===== src/rtl/e_muldiv.sv =====
// Iterative HI/LO multiply/divide unit: 32-step radix-2 shift-add multiply
// and restoring divide, with MTHI/MTLO writes, flush abort and sign fix-up.
//
// state | meaning
// IDLE  | waiting for a request; MTHI/MTLO are written directly from here
// RUN   | one multiply or divide step per edge, 32 steps in total
// FIX   | apply sign correction and write HI/LO, then return to IDLE
module e_muldiv (
   input  logic        i_clk,
   input  logic        i_rst,
   input  logic [31:0] i_data_A,
   input  logic [31:0] i_data_B,
   input  logic [2:0]  i_con_MdCtrl,
   input  logic        i_con_Start,
   input  logic        i_con_Flush,
   output logic [31:0] o_data_Hi,
   output logic [31:0] o_data_Lo,
   output logic        o_con_Busy
);

   localparam logic [2:0] OP_MULT  = 3'd1;
   localparam logic [2:0] OP_MULTU = 3'd2;
   localparam logic [2:0] OP_DIV   = 3'd3;
   localparam logic [2:0] OP_DIVU  = 3'd4;
   localparam logic [2:0] OP_MTHI  = 3'd5;
   localparam logic [2:0] OP_MTLO  = 3'd6;

   typedef enum logic [1:0] {ST_IDLE, ST_RUN, ST_FIX} state_t;

   state_t      state_q, state_d;
   logic [4:0]  cnt_q;
   logic [31:0] acc_hi, acc_lo, op_b;
   logic        is_div, neg_q, neg_r, div_zero;

   logic        op_is_md, op_signed, op_div, accept, idle_req;
   logic [31:0] mag_a, mag_b;
   logic [32:0] mul_sum, div_shift;
   logic [33:0] div_diff;
   logic [63:0] prod, prod_fix;
   logic [31:0] fix_hi, fix_lo;

   // Request decode and operand magnitudes for the accept edge
   always_comb begin
      op_is_md  = (i_con_MdCtrl >= OP_MULT) && (i_con_MdCtrl <= OP_DIVU);
      op_signed = (i_con_MdCtrl == OP_MULT) || (i_con_MdCtrl == OP_DIV);
      op_div    = (i_con_MdCtrl == OP_DIV) || (i_con_MdCtrl == OP_DIVU);
      idle_req  = (state_q == ST_IDLE) && i_con_Start && !i_con_Flush;
      accept    = idle_req && op_is_md;
      mag_a     = (op_signed && i_data_A[31]) ? (32'd0 - i_data_A) : i_data_A;
      mag_b     = (op_signed && i_data_B[31]) ? (32'd0 - i_data_B) : i_data_B;
   end

   // One multiply step and one divide step, selected later by is_div
   always_comb begin
      mul_sum   = {1'b0, acc_hi} + (acc_lo[0] ? {1'b0, op_b} : 33'd0);
      div_shift = {acc_hi, acc_lo[31]};
      div_diff  = {1'b0, div_shift} - {2'b00, op_b};
   end

   // Sign correction of the raw magnitude results
   always_comb begin
      prod     = {acc_hi, acc_lo};
      prod_fix = neg_q ? (64'd0 - prod) : prod;
      if (is_div) begin
         fix_hi = neg_r ? (32'd0 - acc_hi) : acc_hi;
         fix_lo = div_zero ? 32'hFFFF_FFFF : (neg_q ? (32'd0 - acc_lo) : acc_lo);
      end else begin
         fix_hi = prod_fix[63:32];
         fix_lo = prod_fix[31:0];
      end
   end

   // Next-state logic; flush returns to IDLE from anywhere
   always_comb begin
      state_d = state_q;
      case (state_q)
         ST_IDLE: if (accept) state_d = ST_RUN;
         ST_RUN:  if (cnt_q == 5'd31) state_d = ST_FIX;
         ST_FIX:  state_d = ST_IDLE;
         default: state_d = ST_IDLE;
      endcase
      if (i_con_Flush) state_d = ST_IDLE;
   end

   // State register and registered busy flag
   always_ff @(posedge i_clk) begin
      if (i_rst) begin
         state_q    <= ST_IDLE;
         o_con_Busy <= 1'b0;
      end else begin
         state_q    <= state_d;
         o_con_Busy <= (state_d != ST_IDLE);
      end
   end

   // Step counter; wraps 31 -> 0 at the end of RUN
   always_ff @(posedge i_clk) begin
      if (i_rst || i_con_Flush || accept) cnt_q <= 5'd0;
      else if (state_q == ST_RUN)         cnt_q <= cnt_q + 5'd1;
   end

   // Operand capture on accept, then the iterative shift datapath
   always_ff @(posedge i_clk) begin
      if (accept) begin
         op_b     <= mag_b;
         acc_hi   <= 32'd0;
         acc_lo   <= mag_a;
         is_div   <= op_div;
         neg_q    <= op_signed && (i_data_A[31] ^ i_data_B[31]);
         neg_r    <= op_signed && op_div && i_data_A[31];
         div_zero <= (i_data_B == 32'd0);
      end else if (state_q == ST_RUN) begin
         if (is_div) begin
            if (!div_diff[33]) begin
               acc_hi <= div_diff[31:0];
               acc_lo <= {acc_lo[30:0], 1'b1};
            end else begin
               acc_hi <= div_shift[31:0];
               acc_lo <= {acc_lo[30:0], 1'b0};
            end
         end else begin
            acc_hi <= mul_sum[32:1];
            acc_lo <= {mul_sum[0], acc_lo[31:1]};
         end
      end
   end

   // HI/LO: written by FIX or by MTHI/MTLO in IDLE; flush suppresses both
   always_ff @(posedge i_clk) begin
      if (i_rst) begin
         o_data_Hi <= 32'd0;
         o_data_Lo <= 32'd0;
      end else if (!i_con_Flush) begin
         if (state_q == ST_FIX) begin
            o_data_Hi <= fix_hi;
            o_data_Lo <= fix_lo;
         end else if (idle_req && (i_con_MdCtrl == OP_MTHI)) begin
            o_data_Hi <= i_data_A;
         end else if (idle_req && (i_con_MdCtrl == OP_MTLO)) begin
            o_data_Lo <= i_data_A;
         end
      end
   end

endmodule


===== config.mk =====
export PLATFORM = asap7
export DESIGN_NAME = e_muldiv
export DESIGN_NICKNAME = d
export VERILOG_FILES = /design/src/rtl/e_muldiv.sv
export SDC_FILE = /design/constraint.sdc
export NUM_CORES = 1
export LEC_CHECK = 0
export BUFFER_PORTS_ARGS = -buffer_cell BUFx2_ASAP7_75t_R
export CAP_MARGIN = 0
export CORE_MARGIN = 0.75
export CORE_UTILIZATION = 35
export CORNER = WC
export DETAILED_ROUTE_END_ITERATION = 7
export SYNTH_ARGS = -nofsm -noshare
export SYNTH_HDL_FRONTEND = slang
export SYNTH_SLANG_ARGS = --single-unit

===== constraint.sdc =====
# times in ps, capacitances in fF
create_clock -name i_clk -period 2130 [get_ports i_clk]
set_input_delay 213 -clock i_clk [delete_from_list [all_inputs] [get_ports i_clk]]
set_output_delay 213 -clock i_clk [all_outputs]
set_load 1 [all_outputs]

===== asap7_excerpts/config.mk =====
# From asap7/config.mk (excerpt)
# The design's config.mk overrides what is set with ?=.
export DONT_USE_CELLS          = *x1p*_ASAP7* *xp*_ASAP7*
export DONT_USE_CELLS          += SDF* ICG*
export IO_PLACER_H             ?= M4
export IO_PLACER_V             ?= M5
export PLACE_DENSITY ?= 0.60
export MIN_ROUTING_LAYER       ?= M2
export MIN_CLK_ROUTING_LAYER   ?= M4
export MAX_ROUTING_LAYER       ?= M7

===== asap7_excerpts/tech.lef =====
# From asap7/lef/asap7_tech_1x_201209.lef (excerpt)
LAYER M1
  TYPE ROUTING ;
  DIRECTION VERTICAL ;
  PITCH 0.036 ;
  WIDTH 0.018 ;
END M1
LAYER M2
  TYPE ROUTING ;
  DIRECTION HORIZONTAL ;
  WIDTH 0.018 ;
  PITCH 0.045 0.036 ;
END M2
LAYER M3
  TYPE ROUTING ;
  DIRECTION VERTICAL ;
  PITCH 0.036 ;
  WIDTH 0.018 ;
END M3
LAYER M4
  TYPE ROUTING ;
  DIRECTION HORIZONTAL ;
  PITCH 0.048 ;
  WIDTH 0.024 ;
END M4
LAYER M5
  TYPE ROUTING ;
  DIRECTION VERTICAL ;
  PITCH 0.048 ;
  WIDTH 0.024 ;
END M5
LAYER M6
  TYPE ROUTING ;
  DIRECTION HORIZONTAL ;
  PITCH 0.064 ;
  WIDTH 0.032 ;
END M6
LAYER M7
  TYPE ROUTING ;
  DIRECTION VERTICAL ;
  PITCH 0.064 ;
  WIDTH 0.032 ;
  TYPE ROUTING ;
  DIRECTION VERTICAL ;
END M7
# From asap7/lef/asap7sc7p5t_28_R_1x_220121a.lef (excerpt)
SITE asap7sc7p5t
  CLASS CORE ;
  SIZE 0.054 BY 0.270 ;
END asap7sc7p5t

===== asap7_excerpts/setRC.tcl =====
# From asap7/setRC.tcl (excerpt)
# kohm/um and fF/um, for estimates until the routed wires are extracted.
set_layer_rc -layer M2 -resistance 4.62311E-02 -capacitance 1.84542E-01
set_layer_rc -layer M3 -resistance 3.63251E-02 -capacitance 1.53955E-01
set_layer_rc -layer M4 -resistance 2.03083E-02 -capacitance 1.89434E-01
set_layer_rc -layer M5 -resistance 1.93005E-02 -capacitance 1.71593E-01
set_layer_rc -layer M6 -resistance 1.18619E-02 -capacitance 1.76146E-01
set_layer_rc -layer M7 -resistance 1.25311E-02 -capacitance 1.47030E-01
set_wire_rc -signal -resistance 3.23151E-02 -capacitance 1.73323E-01
set_wire_rc -clock -resistance 5.13971E-02 -capacitance 1.44549E-01

===== asap7_excerpts/cells.lib =====
/* Parts of the Liberty data used for synthesis and timing (excerpt, values as in the source). It
   holds, for a selection of cell families, the type with the most total area after synthesis (run
   1). It also covers part of the worst setup path after layout (run 1). Some of that path's arcs
   have their delay table, with only the index points near the path's slews and loads. Further
   tables are examples, with their first few index points only. All files have the units and
   conditions of the first. Other cells, attributes and tables are omitted. */
/* asap7/lib/NLDM/asap7sc7p5t_AO_RVT_SS_nldm_211120.lib.gz */
library (asap7sc7p5t_AO_RVT_SS_nldm_211120) {
  delay_model : table_lookup;
  capacitive_load_unit (1,ff);
  leakage_power_unit : "1pW";
  time_unit : "1ps";
  voltage_unit : "1V";
  input_threshold_pct_fall : 50;
  input_threshold_pct_rise : 50;
  nom_temperature : 100;
  nom_voltage : 0.63;
  output_threshold_pct_fall : 50;
  output_threshold_pct_rise : 50;
  slew_lower_threshold_pct_fall : 10;
  slew_lower_threshold_pct_rise : 10;
  slew_upper_threshold_pct_fall : 90;
  slew_upper_threshold_pct_rise : 90;
  operating_conditions (PVT_0P63V_100C) {
    process : 1;
    temperature : 100;
    voltage : 0.63;
  }
  cell (AO21x1_ASAP7_75t_R) {
    area : 0.08748;
    leakage_power () {
      value : 1595.57;
    }
    pin (Y) {
      direction : output;
      function : "(A1 * A2) + (B)";
    }
    pin (A1) {
      direction : input;
      capacitance : 0.514506;
    }
    pin (A2) {
      direction : input;
      capacitance : 0.528252;
    }
    pin (B) {
      direction : input;
      capacitance : 0.529141;
    }
  }
}
/* asap7/lib/NLDM/asap7sc7p5t_INVBUF_RVT_SS_nldm_220122.lib.gz */
library (asap7sc7p5t_INVBUF_RVT_SS_nldm_211120) {
  lu_table_template (delay_template_7x7_x1) {
    variable_1 : input_net_transition;
    variable_2 : total_output_net_capacitance;
  }
  cell (BUFx2_ASAP7_75t_R) {
    area : 0.0729;
    leakage_power () {
      value : 1885.9;
    }
    pin (Y) {
      direction : output;
      function : "A";
      timing () {
        related_pin : "A";
        timing_sense : positive_unate;
        timing_type : combinational;
        cell_fall (delay_template_7x7_x1) {
          index_1 ("5, 10");
          index_2 ("1.44, 2.88");
          values ( \
            "27.6902, 32.3373", \
            "29.3422, 33.9744" \
          );
        }
      }
    }
    pin (A) {
      direction : input;
      capacitance : 0.5065;
    }
  }
}
/* asap7/lib/NLDM/asap7sc7p5t_OA_RVT_SS_nldm_211120.lib.gz */
library (asap7sc7p5t_OA_RVT_SS_nldm_211120) {
  lu_table_template (delay_template_7x7_x1) {
    variable_1 : input_net_transition;
    variable_2 : total_output_net_capacitance;
  }
  cell (OA21x2_ASAP7_75t_R) {
    area : 0.10206;
    leakage_power () {
      value : 2495.68;
    }
    pin (Y) {
      direction : output;
      function : "(A1 * B) + (A2 * B)";
      timing () {
        related_pin : "A2";
        timing_sense : positive_unate;
        timing_type : combinational;
        cell_rise (delay_template_7x7_x1) {
          index_1 ("10, 20, 40, 80");
          index_2 ("1.44, 2.88, 5.76");
          values ( \
            "31.1378, 36.9426, 47.0642", \
            "34.4244, 40.1702, 50.2731", \
            "40.7443, 46.4653, 56.5357", \
            "50.5105, 56.3339, 66.6191" \
          );
        }
      }
    }
    pin (A1) {
      direction : input;
      capacitance : 0.513005;
    }
    pin (A2) {
      direction : input;
      capacitance : 0.542924;
    }
    pin (B) {
      direction : input;
      capacitance : 0.531608;
    }
  }
}
/* asap7/lib/NLDM/asap7sc7p5t_SEQ_RVT_SS_nldm_220123.lib */
library (asap7sc7p5t_SEQ_RVT_SS_nldm_220123) {
  power_lut_template (passive_power_template_7x1) {
    variable_1 : input_transition_time;
  }
  cell (DFFHQNx1_ASAP7_75t_R) {
    area : 0.2916;
    leakage_power () {
      value : 3148.24;
    }
    pin (QN) {
      direction : output;
      function : "IQN";
    }
    pin (CLK) {
      direction : input;
      capacitance : 0.446638;
      internal_power () {
        when : "(!D * !QN)";
        fall_power (passive_power_template_7x1) {
          index_1 ("5, 10");
          values ( \
            "0.451302, 0.449199" \
          );
        }
      }
    }
    pin (D) {
      direction : input;
      capacitance : 0.524726;
    }
    ff (IQN,IQNN) {
      clocked_on : "CLK";
      next_state : "!D";
    }
  }
}
/* asap7/lib/NLDM/asap7sc7p5t_SIMPLE_RVT_SS_nldm_211120.lib.gz */
library (asap7sc7p5t_SIMPLE_RVT_SS_nldm_211120) {
  lu_table_template (delay_template_7x7_x1) {
    variable_1 : input_net_transition;
    variable_2 : total_output_net_capacitance;
  }
  power_lut_template (power_template_7x7_x1) {
    variable_1 : input_transition_time;
    variable_2 : total_output_net_capacitance;
  }
  cell (NAND2x2_ASAP7_75t_R) {
    area : 0.1458;
    pin (Y) {
      direction : output;
      function : "(!A) + (!B)";
      timing () {
        related_pin : "A";
        timing_sense : negative_unate;
        timing_type : combinational;
        cell_rise (delay_template_7x7_x1) {
          index_1 ("10, 20, 40");
          index_2 ("1.44, 2.88");
          values ( \
            "16.5753, 21.4107", \
            "20.1572, 24.9434", \
            "26.9107, 32.4294" \
          );
        }
      }
    }
    pin (A) {
      direction : input;
      capacitance : 1.79122;
    }
    pin (B) {
      direction : input;
      capacitance : 1.91095;
    }
  }
  cell (OR3x2_ASAP7_75t_R) {
    area : 0.10206;
    pin (Y) {
      direction : output;
      function : "(A) + (B) + (C)";
      timing () {
        related_pin : "B";
        timing_sense : positive_unate;
        timing_type : combinational;
        cell_fall (delay_template_7x7_x1) {
          index_1 ("40, 80");
          index_2 ("2.88, 5.76, 11.52");
          values ( \
            "67.0084, 77.1663, 93.875", \
            "75.8327, 86.0612, 102.807" \
          );
        }
      }
    }
    pin (A) {
      direction : input;
      capacitance : 0.54974;
    }
    pin (B) {
      direction : input;
      capacitance : 0.50876;
    }
    pin (C) {
      direction : input;
      capacitance : 0.538296;
    }
  }
  cell (XNOR2x2_ASAP7_75t_R) {
    area : 0.16038;
    leakage_power () {
      value : 3279.96;
    }
    pin (Y) {
      direction : output;
      function : "(A * B) + (!A * !B)";
      internal_power () {
        related_pin : "B";
        when : "!A";
        rise_power (power_template_7x7_x1) {
          index_1 ("5, 10, 20");
          index_2 ("1.44, 2.88");
          values ( \
            "0.379542, 0.384957", \
            "0.376069, 0.38137", \
            "0.372643, 0.377975" \
          );
        }
      }
    }
    pin (A) {
      direction : input;
      capacitance : 0.902191;
    }
    pin (B) {
      direction : input;
      capacitance : 0.858791;
    }
  }
}

# ---- Yosys cells after proc, flatten, opt, wreduce, memory -nomap -nowiden
# Index checks and enable logic that the tools add are counted.
dict set report totals {
  latch_bits 0
  mem_bits_rw 0
  reg_bits 172
  in_bits 71
  n_memories 0
  mem_bits_ro 0
}
dict set report classes {
  n_reduce_logical 24
  addsub 8
  n_div 0
  n_mux 24
  shift 0
  n_eq_ne 9
  n_lt_le_gt_ge 2
  n_mul 0
  bitwise 2
}
# op n
set op_table {}
lappend op_table {{2-to-1 mux 32 bit} 18}
lappend op_table {{subtractor 1 x 32 -> 32 bit (first input constant)} 4}
lappend op_table {{2-to-1 mux 64 bit} 1}
lappend op_table {{subtractor 1 x 64 -> 64 bit (first input constant)} 1}
lappend op_table {{subtractor 33 x 32 -> 34 bit} 1}
lappend op_table {{adder 32 x 32 -> 33 bit} 1}
lappend op_table {{zero test 32 bit} 1}
lappend op_table {{logical AND 1 bit} 11}
lappend op_table {{== test 3 bit (second input constant)} 3}
lappend op_table {{nonzero test 2 bit} 4}
lappend op_table {{2-to-1 mux 2 bit} 3}
lappend op_table {{adder 5 x 1 -> 5 bit (second input constant)} 1}
lappend op_table {{== test 5 bit (second input constant)} 1}
lappend op_table {{logical OR 1 bit} 4}
lappend op_table {{case mux 2 bit (2 select lines)} 1}
lappend op_table {{== test 3 x 1 -> 1 bit (second input constant)} 1}
lappend op_table {{== test 3 x 2 -> 1 bit (second input constant)} 1}
lappend op_table {{>= comparator 3 x 1 -> 1 bit (second input constant)} 1}
lappend op_table {{less-or-equal comparator 3 bit (second input constant)} 1}
lappend op_table {{AND reduction 3 bit} 1}
lappend op_table {{== test 2 x 1 -> 1 bit (second input constant)} 1}
lappend op_table {{== test 2 bit (second input constant)} 1}
lappend op_table {{zero test 2 bit} 1}
lappend op_table {{inequality test 2 bit (second input constant)} 1}
lappend op_table {{5 further kinds} 5}

# ---- Logic depth before layout (Yosys ltp)
# Gate-level depths: netlist (run 1).
dict set report depth {
  ltp_word 8
  ltp_mapped 18
}

# ---- Worst setup path after synthesis (run 1)
# OpenSTA, ideal clock, no wires.
dict set report synth_timing {
  path_kind {reg-to-reg}
  start {register acc_lo[0]}
  end {register acc_hi[31]}
  stages_incl_launch_ff 19
  synth_period_minus_slack_ps 969.5
  slack_ps 1160.5
  arrival_time_ps 961.0
  required_ps 2121.5
  path_cell_list {DFFHQNx1 > BUFx2 > BUFx2 > BUFx2 > BUFx2 > BUFx2 > OR2x2 > FAx1 > OA211x2 > AO211x2 > AO32x1 > AO221x1 > AO21x1 > AND5x1 > OA211x2 > OA21x2 > OA22x2 > OA211x2 > BUFx2}
}
dict set report synth_between {
  elab_chain_cells 3
}
# item line
set synth_lines {}
lappend synth_lines {{start: declaration} 32} ;# logic [31:0] acc_hi, acc_lo, op_b;
lappend synth_lines {{start signal: assignment} 107} ;# acc_lo <= mag_a;
lappend synth_lines {{start signal: assignment} 116} ;# acc_lo <= {acc_lo[30:0], 1'b1};
lappend synth_lines {{start signal: assignment} 119} ;# acc_lo <= {acc_lo[30:0], 1'b0};
lappend synth_lines {{2-to-1 mux 32 bit} 55} ;# mul_sum = {1'b0, acc_hi} + (acc_lo[0] ? {1'b0, op_b} : 33'd0);
lappend synth_lines {{adder 32 x 32 -> 33 bit} 55}
lappend synth_lines {{2-to-1 mux 32 bit} 113} ;# if (is_div) begin
lappend synth_lines {{end signal: assignment} 115} ;# acc_hi <= div_diff[31:0];
lappend synth_lines {{end signal: assignment} 118} ;# acc_hi <= div_shift[31:0];
lappend synth_lines {{end signal: assignment} 122} ;# acc_hi <= mul_sum[32:1];
lappend synth_lines {{end: declaration} 32}
# Every way passes these cells.
# A chain may end at the register's enable or synchronous reset.

# ---- Final worst setup path (run 1)
dict set report layout_timing {
  start {input port i_data_B[3]}
  end {register op_b[30]}
}
dict set report layout_between {
  elab_chain_cells 2
}
# item line
set layout_lines {}
lappend layout_lines {{start: declaration} 12} ;# input logic [31:0] i_data_B,
lappend layout_lines {{subtractor 1 x 32 -> 32 bit} 50} ;# mag_b = (op_signed && i_data_B[31]) ? (32'd0 - i_data_B) : i_data_B;
lappend layout_lines {{2-to-1 mux 32 bit} 50}
lappend layout_lines {{end signal: assignment} 105} ;# op_b <= mag_b;
lappend layout_lines {{end: declaration} 32}
# Every way passes these cells.

# ---- Use of the excerpt's cells after synthesis (run 1)
# cell_type n area_um2
set synth_cell_usage {}
lappend synth_cell_usage {DFFHQNx1 172 50.155}
lappend synth_cell_usage {XNOR2x2 186 29.831}
lappend synth_cell_usage {AO21x1 235 20.558}
lappend synth_cell_usage {OA21x2 171 17.452}
lappend synth_cell_usage {BUFx2 215 15.674}
lappend synth_cell_usage {OR3x2 2 0.204}
lappend synth_cell_usage {NAND2x2 1 0.146}
lappend synth_cell_usage {{types not in the excerpt (37)} 1213 121.043}
lappend synth_cell_usage {total 2195 255.063}

# ---- Slew, load and delay along the final worst setup path (run 1)
# Extracted parasitics: loads include the wires, and delays are computed at the effective capacitance, not at the whole load.
dict set report layout_path_start {
  path_kind {input-to-reg}
  port_arrival_ps 213.0
}
# cell_type pins edge_in_out wire_delay_in_ps in_slew_ps load_fF arc_delay_ps out_arrival_ps
set layout_arcs {}
lappend layout_arcs {BUFx2 {A to Y} {fall to fall} 0.0 0.1 2.56 29.6 242.6}
lappend layout_arcs {OR5x2 {D to Y} {fall to fall} 0.2 20.6 3.17 98.0 340.8}
lappend layout_arcs {OR5x2 {E to Y} {fall to fall} 0.6 42.9 4.66 108.6 450.0}
lappend layout_arcs {OR5x2 {D to Y} {fall to fall} 1.3 53.6 3.69 105.3 556.7}
lappend layout_arcs {OR3x2 {C to Y} {fall to fall} 0.8 46.5 4.53 74.0 631.5}
lappend layout_arcs {OR3x2 {B to Y} {fall to fall} 0.9 41.0 3.10 67.8 700.2}
lappend layout_arcs {OR5x2 {E to Y} {fall to fall} 0.5 32.2 2.79 99.3 799.9}
lappend layout_arcs {OR3x1 {C to Y} {fall to fall} 0.2 40.3 2.10 59.5 859.6}
lappend layout_arcs {OR2x6 {B to Y} {fall to fall} 0.2 33.3 3.45 47.2 907.0}
lappend layout_arcs {NAND2x2 {A to Y} {fall to rise} 0.2 18.9 1.41 19.7 926.9}
lappend layout_arcs {XNOR2x1 {B to Y} {rise to rise} 0.1 47.8 0.62 37.6 964.5}
lappend layout_arcs {OA21x2 {A2 to Y} {rise to rise} 0.0 26.9 0.57 33.1 997.7}
dict set report layout_capture {
  arrival_time_ps 997.7
  required_ps 2219.4
  slack_ps 1221.7
}

==> results of run 1 <==
final timing paths:
path / endpoint / slack (ps) / start / depth (start not counted)
min reg2reg: o_data_Hi[29] / 87 / o_data_Hi[29] / 1
min: o_data_Hi[29] / 87 / o_data_Hi[29] / 1
max reg2reg: o_data_Hi[30] / 1238 / acc_lo[0] / 11
max: op_b[30] / 1222 / i_data_B[3] / 12
synth_stat cells, drive strengths merged (40+ instances only):
library cell	instances
NOR2	70
OR2	40
AO21	236
DFFHQN	172
AND4	43
OR3	75
AND2	174
XNOR2	187
OA21	171
OA211	108
AND3	105
NAND2	103
INV	161
XOR2	59
BUF	216
registers in the layout, summed over array words and instances, names as in the netlist:
register,flops
acc_hi,32
acc_lo,32
cnt_q,5
div_zero,1
is_div,1
neg_q,1
neg_r,1
o_con_Busy,1
o_data_Hi,32
o_data_Lo,32
op_b,32
state_q,2
kinds of logic after synthesis:
family / count (synthesis) / share of synthesized area, %
xor+xnor: 246 / 15.47
buf+inv: 377 / 8.952
fa+ha+maj: 29 / 1.549
compound gates: 720 / 31.30
flops: 172 / 19.66
simple gates: 651 / 23.07
layout make-up:
cell class                 count  area (um2)  area share [%]
sequential                   172       50.23           18.78
clock inverter                13       3.543           1.325
multi-input combinational   1646       182.1           68.10
timing repair buffer         156       11.47           4.291
inverter                     161       7.100           2.655
clock buffer                  18       5.745           2.148
tap                          248       7.232           2.704
power by group through the flow:
stage / clock (mW) / sequential [mW] / combinational, mW
2_1_floorplan: 0 / 0.112 / 0.295
3_3_place_gp: 0 / 0.142 / 0.296
3_5_place_dp: 0 / 0.143 / 0.297
4_1_cts: 0.0904 / 0.140 / 0.298
5_1_grt: 0.0932 / 0.143 / 0.312
6_report: 0.0897 / 0.141 / 0.300
cells in the final DEF (no fill, tap or decap), drive strengths merged, types with 10 or more instances in the layout:
cell type	Yosys	final
OA22	13	13
OAI21	26	26
AND5	15	15
OR3	75	75
CKINVDC	0	10
NOR2	70	70
AO221	26	26
OR5	11	11
AND2	174	174
AOI211	25	25
XOR2	59	59
OA211	108	108
AO32	32	32
NAND2	103	103
AO22	19	19
XNOR2	187	187
AO21	236	236
AOI21	32	32
AND3	105	105
OA21	171	171
BUF	216	174
MAJ	27	27
INV	161	164
OR2	40	40
AND4	43	43
DFFHQN	172	172
OR4	15	15
per-layer routing:
| layer | GRT usage, % | share of wire, % | vias to the layer above |
|---|---|---|---|
| M2 | 26.27 | 41 | 11414 |
| M3 | 19.89 | 46 | 1315 |
| M6 | 0 | 0 | 0 |
| M1 | - | - | 7574 |
| M7 | 0 | 0 | - |
| M4 | 2.498 | 11 | 135 |
| M5 | 2.294 | 2.5 | 0 |
worst register-to-register path: cells and delay by family (launching register included):
family          cells  stage delay [ps]
simple gates        6              484
compound gates      4              177
xor+xnor            1               54
flops               1              167
stage by stage:
| stage | hold WS [ps] | utilization, % | cell area (um2) |
|---|---|---|---|
| CTS | 86.62 | 37.13 | 267.4 |
| global route | 90.80 | 37.13 | 267.4 |
| detailed placement | 85.54 | 35.84 | 258.1 |
| global placement | 86.09 | 35.84 | 258.1 |
| floorplan | 77.15 | - | 255.1 |
| finish | 86.64 | 37.13 | 267.4 |
==> impl_metrics.yaml, run 1 <==
logic_synthesis:
  synth_area_um2: 255.1
  synth.net_count: 2268
  synth_area_leader_cell: "DFFHQNx1_ASAP7_75t_R"
  synth.yosys.warnings: 1
  syn-mean-instance-area_um2: 0.1162
  synth_top_cell_area_share_pct: 19.66
  synth_area_leaders: "DFFHQNx1_ASAP7_75t_R (20%), XNOR2x2_ASAP7_75t_R (12%), AO21x1_ASAP7_75t_R (8.1%), OA21x2_ASAP7_75t_R (6.8%), BUFx2_ASAP7_75t_R (6.1%)"
  synthArstFlopShare_pct: 0
  synth_seq_cells: 172
  number_of_cells_produced_by_synthesis: 2195
  postSynth.topFlopCell: "DFFHQNx1_ASAP7_75t_R"
  synth.distinct_cells: 44
  yosysSeqAreaShare_pct: 19.66
timing:
  timing.final.ws_setup_ps: 1222
  fin_tns_setup_ps: 0
  skew_ps: 12.78
  maxClockFrequency_mhz: 1101
  worstMarginPinSlew_ps: 260.0
  headroom_to_the_max_slew_limit_pct: 18.74
  final.min_clock_period_ps: 908.3
  slew_viol_final: 0
  hold_violations: 0
  setup_violators_final: 0
  rsz_0062_raised_after_global_routing: "false"
  period_share_pct: 42.64
place:
  buffer_ports.inserted: 135
  numPlacedInstances: 2383
  gp_congestion: 0.6138
  detailedPlace.worstSlack_ps: 1099
  dp_hpwl_um: 5466
route:
  final_antenna_net_count: 0
  m4_wirelength_um: 760
  vias: 20438
  wl_m2_um: 2919
  first_drt_pass_iteration_count: 5
  route.m3.wl_um: 3292
  average_wire_per_standard_cell_um: 2.964
  drt-total-wl_um: 7154
  detail_route.vias_per_cell: 8.466
  iteration_0_drc_count_of_the_detailed_router: 482
  route.detailed.drc: 0
worst_hold_path:
  hold_class: "flip-flop to flip-flop"
layout:
  filler_cell_count: 3473
  layout.nets: 2227
  post_layout_nonfiller_instances: 2414
  proportion_of_layout_cells_with_a_drive_suffix_above_1_pct: 46.12
  syn2layout_area_growth_pct: 4.847
  antenna_cells_inserted: 0
power:
  internal_power_uw: 317.9
  switching_component_of_the_power_uw: 209.9
  power.clock.fraction_pct: 16.9
  power.density_nw_per_um2: 1986
  comb_power_share_pct: 56.5
  switching_share_pct: 39.52
  pwr-share-seq_pct: 26.6
  design_power_total_uw: 531.1
  cellLeakagePower_nw: 3302
  ir_worst_vdd_v: 0.0008626
setup_path:
  critical_path_required_ps: 2219
  critical-path-top-cell-by-count: "OR5x2_ASAP7_75t_R"
  path_buf_inv: 1
  path_cells: "BUFx2 -> OR5x2 -> OR5x2 -> OR5x2 -> OR3x2 -> OR3x2 -> OR5x2 -> OR3x1 -> OR2x6 -> NAND2x2 -> XNOR2x1 -> OA21x2"
  crit_fanout: 6
  crit_path_max_incr_delay_ps: 109
  cp.arrival_ps: 998
  worst_setup_path_end_kind: "flip-flop"
  worst_path_dominant_cell_family: "simple AND/OR/NAND/NOR gates"
  critPathLaunchType: "primary input"
  critical-path-slowest-cell: "OR5x2_ASAP7_75t_R"
  criticalPathCategory: "primary input to flip-flop"
floorplan:
  floorplan.initialDensity_pct: 35.41
  die_area_um2: 812.0
  fp.dieW_um: 28.50
  boundaryPins: 136
  height_of_the_chip_um: 28.50
  floorplan.core_area_um2: 720.3
  num_rows: 99
grt:
  gr-usage-all-layers_pct: 10.46
  via_count_of_the_first_global_routing_pass: 17699
  grt_start_max_net_pins: 50
  grt_pass1_wl_um: 10440
  gr-total-overflow: 0
clock_tree:
  cts_tree: "built"
  cts.sinks: 172
  cts.root.buffer_cell: "BUFx8_ASAP7_75t_R"
  worst_skew_pair.late_latency_ps: 125
  tritoncts_buffer_count: 17
  cts.repair_timing.setup_buffer_count: 0
  cts.reportedPaths.clkPinSlew_ps: 23
  ctsHoldBuffers: 0
  clk_path_buf_depth: 2
  post_cts.resized_instances: 0
  cts_max_level: 4
status:
  run_status: "finished, final reports clean"
run:
  timing.max_cap.violations: 0
No activity file was read; power rests on OpenSTA's default activity.
==> run 2, diff against run 1 <==
Clock period 2130 ps to 840 ps, I/O delays scaled along.
==> run 2 against run 1 <==
Via count up 2.8%. Power rose to 2.6 times the previous value. First-iteration DRC count up 10%. Largest cell class unchanged. Wire length up 1.7%.
==> impl_metrics.yaml, run 2 (same netlist as run 1, synthesis figures left out) <==
floorplan:
  fp.dieW_um: 28.50
  num_rows: 99
  boundaryPins: 136
  floorplan.core_area_um2: 720.3
  height_of_the_chip_um: 28.50
  die_area_um2: 812.0
  floorplan.initialDensity_pct: 35.41
clock_tree:
  worst_skew_pair.late_latency_ps: 125
  post_cts.resized_instances: 0
  cts_tree: "built"
  tritoncts_buffer_count: 17
  cts.repair_timing.setup_buffer_count: 0
  cts.sinks: 172
  cts.root.buffer_cell: "BUFx8_ASAP7_75t_R"
  ctsHoldBuffers: 1
  cts_max_level: 4
  clk_path_buf_depth: 2
  cts.reportedPaths.clkPinSlew_ps: 22
timing:
  setup_violators_final: 0
  worstMarginPinSlew_ps: 237.9
  skew_ps: 13.12
  maxClockFrequency_mhz: 1277
  slew_viol_final: 0
  hold_violations: 0
  rsz_0062_raised_after_global_routing: "false"
  headroom_to_the_max_slew_limit_pct: 25.66
  final.min_clock_period_ps: 783.0
  holdWs_ps: 6.727
  period_share_pct: 93.21
  fin_tns_setup_ps: 0
layout:
  syn2layout_area_growth_pct: 7.179
  layout.nets: 2315
  proportion_of_layout_cells_with_a_drive_suffix_above_1_pct: 48.25
  post_layout_nonfiller_instances: 2503
  finish.utilization_pct: 37.95
  antenna_cells_inserted: 0
  filler_cell_count: 3523
  final_cell_mix: "BUFx2_ASAP7_75t_R (238), AO21x1_ASAP7_75t_R (233), XNOR2x2_ASAP7_75t_R (186), AND2x2_ASAP7_75t_R (174), OA21x2_ASAP7_75t_R (171)"
  layout.cells.most_common: "BUFx2_ASAP7_75t_R"
status:
  run_status: "finished, final reports clean"
place:
  gp_congestion: 0.6098
  numPlacedInstances: 2470
  buffer_ports.inserted: 135
  dp_hpwl_um: 5651
route:
  first_drt_pass_iteration_count: 5
  route.detailed.drc: 0
  vias: 21001
  average_wire_per_standard_cell_um: 2.906
  final_antenna_net_count: 0
  detail_route.vias_per_cell: 8.390
  iteration_0_drc_count_of_the_detailed_router: 531
  drt-total-wl_um: 7274
power:
  power.density_nw_per_um2: 4961
  ir_worst_vdd_v: 0.002062
  cellLeakagePower_nw: 3407
run:
  timing.max_cap.violations: 0
grt:
  gr-usage-all-layers_pct: 10.63
  gr-total-overflow: 0
  grt_start_max_net_pins: 70
  via_count_of_the_first_global_routing_pass: 18214
  grt_pass1_wl_um: 10630
setup_path:
  criticalPathCategory: "flip-flop to flip-flop"
  crit_fanout: 34
  critical_path_required_ps: 951
  critPathLaunchType: "flip-flop"
  ff2ff_path_depth: 13
  cp.arrival_ps: 894
  worst_setup_path_end_kind: "flip-flop"
worst_hold_path:
  hold_class: "primary input to flip-flop"
  hold-path-cell-count: 3
run 2: worst paths after layout:
| check | from | end | slack, ps |
|---|---|---|---|
| worst max-delay path | acc_lo[0] | acc_hi[31] | 57 |
| worst min-delay path | i_data_B[27] | op_b[27] | 7 |
| worst max register to register | acc_lo[0] | acc_hi[31] | 57 |
| worst min register to register | o_data_Hi[29] | o_data_Hi[29] | 86 |
run 2: metal layers:
layer  up-vias  GRT usage [%]  wire length, um
M1        7751              -                -
M2       11710          26.65             2955
M3        1389          20.29             3349
M4         149          2.388              767
M5           2          2.423              198
M6           0              0                3
M7           -              0                0
run 2: metrics by stage:
step / cell area [um2] / setup slack (ps) / power (mW)
CTS: 273.4 / 67.58 / 1.351
global placement: 264.6 / 6.026 / 1.130
detailed placement: 264.6 / 3.380 / 1.134
finish: 273.4 / 57.01 / 1.356
floorplan: 255.8 / 2.873 / 1.033
global route: 273.4 / 42.06 / 1.401
run 2: final cells by class:
class                   count  area (um2)  area share, %
clock buffers              18       5.380          1.968
clock inverters            14       3.324          1.216
inverters                 161       7.100          2.597
multi-input cells        1646       182.1          66.61
flip-flops and latches    172       50.23          18.37
well taps                 248       7.232          2.645
repair buffers            244       18.01          6.587
run 2: where the power goes:
group / internal [mW] / switching (mW)
registers: 0.253 / 0.0587
clock network: 0.119 / 0.0990
logic: 0.442 / 0.381
run 2: critical path: stages (launching register included):
cell and delay [ps]:
DFFHQNx3_ASAP7_75t_R 134, BUFx6f_ASAP7_75t_R 64, BUFx2_ASAP7_75t_R 87, NOR2x1_ASAP7_75t_R 28, XNOR2x2_ASAP7_75t_R 67, AND2x2_ASAP7_75t_R 40, AND2x2_ASAP7_75t_R 38, AO21x1_ASAP7_75t_R 34
AO21x1_ASAP7_75t_R 41, AND5x1_ASAP7_75t_R 43, OA211x2_ASAP7_75t_R 51, OA21x2_ASAP7_75t_R 37, OA22x2_ASAP7_75t_R 37, OA211x2_ASAP7_75t_R 52
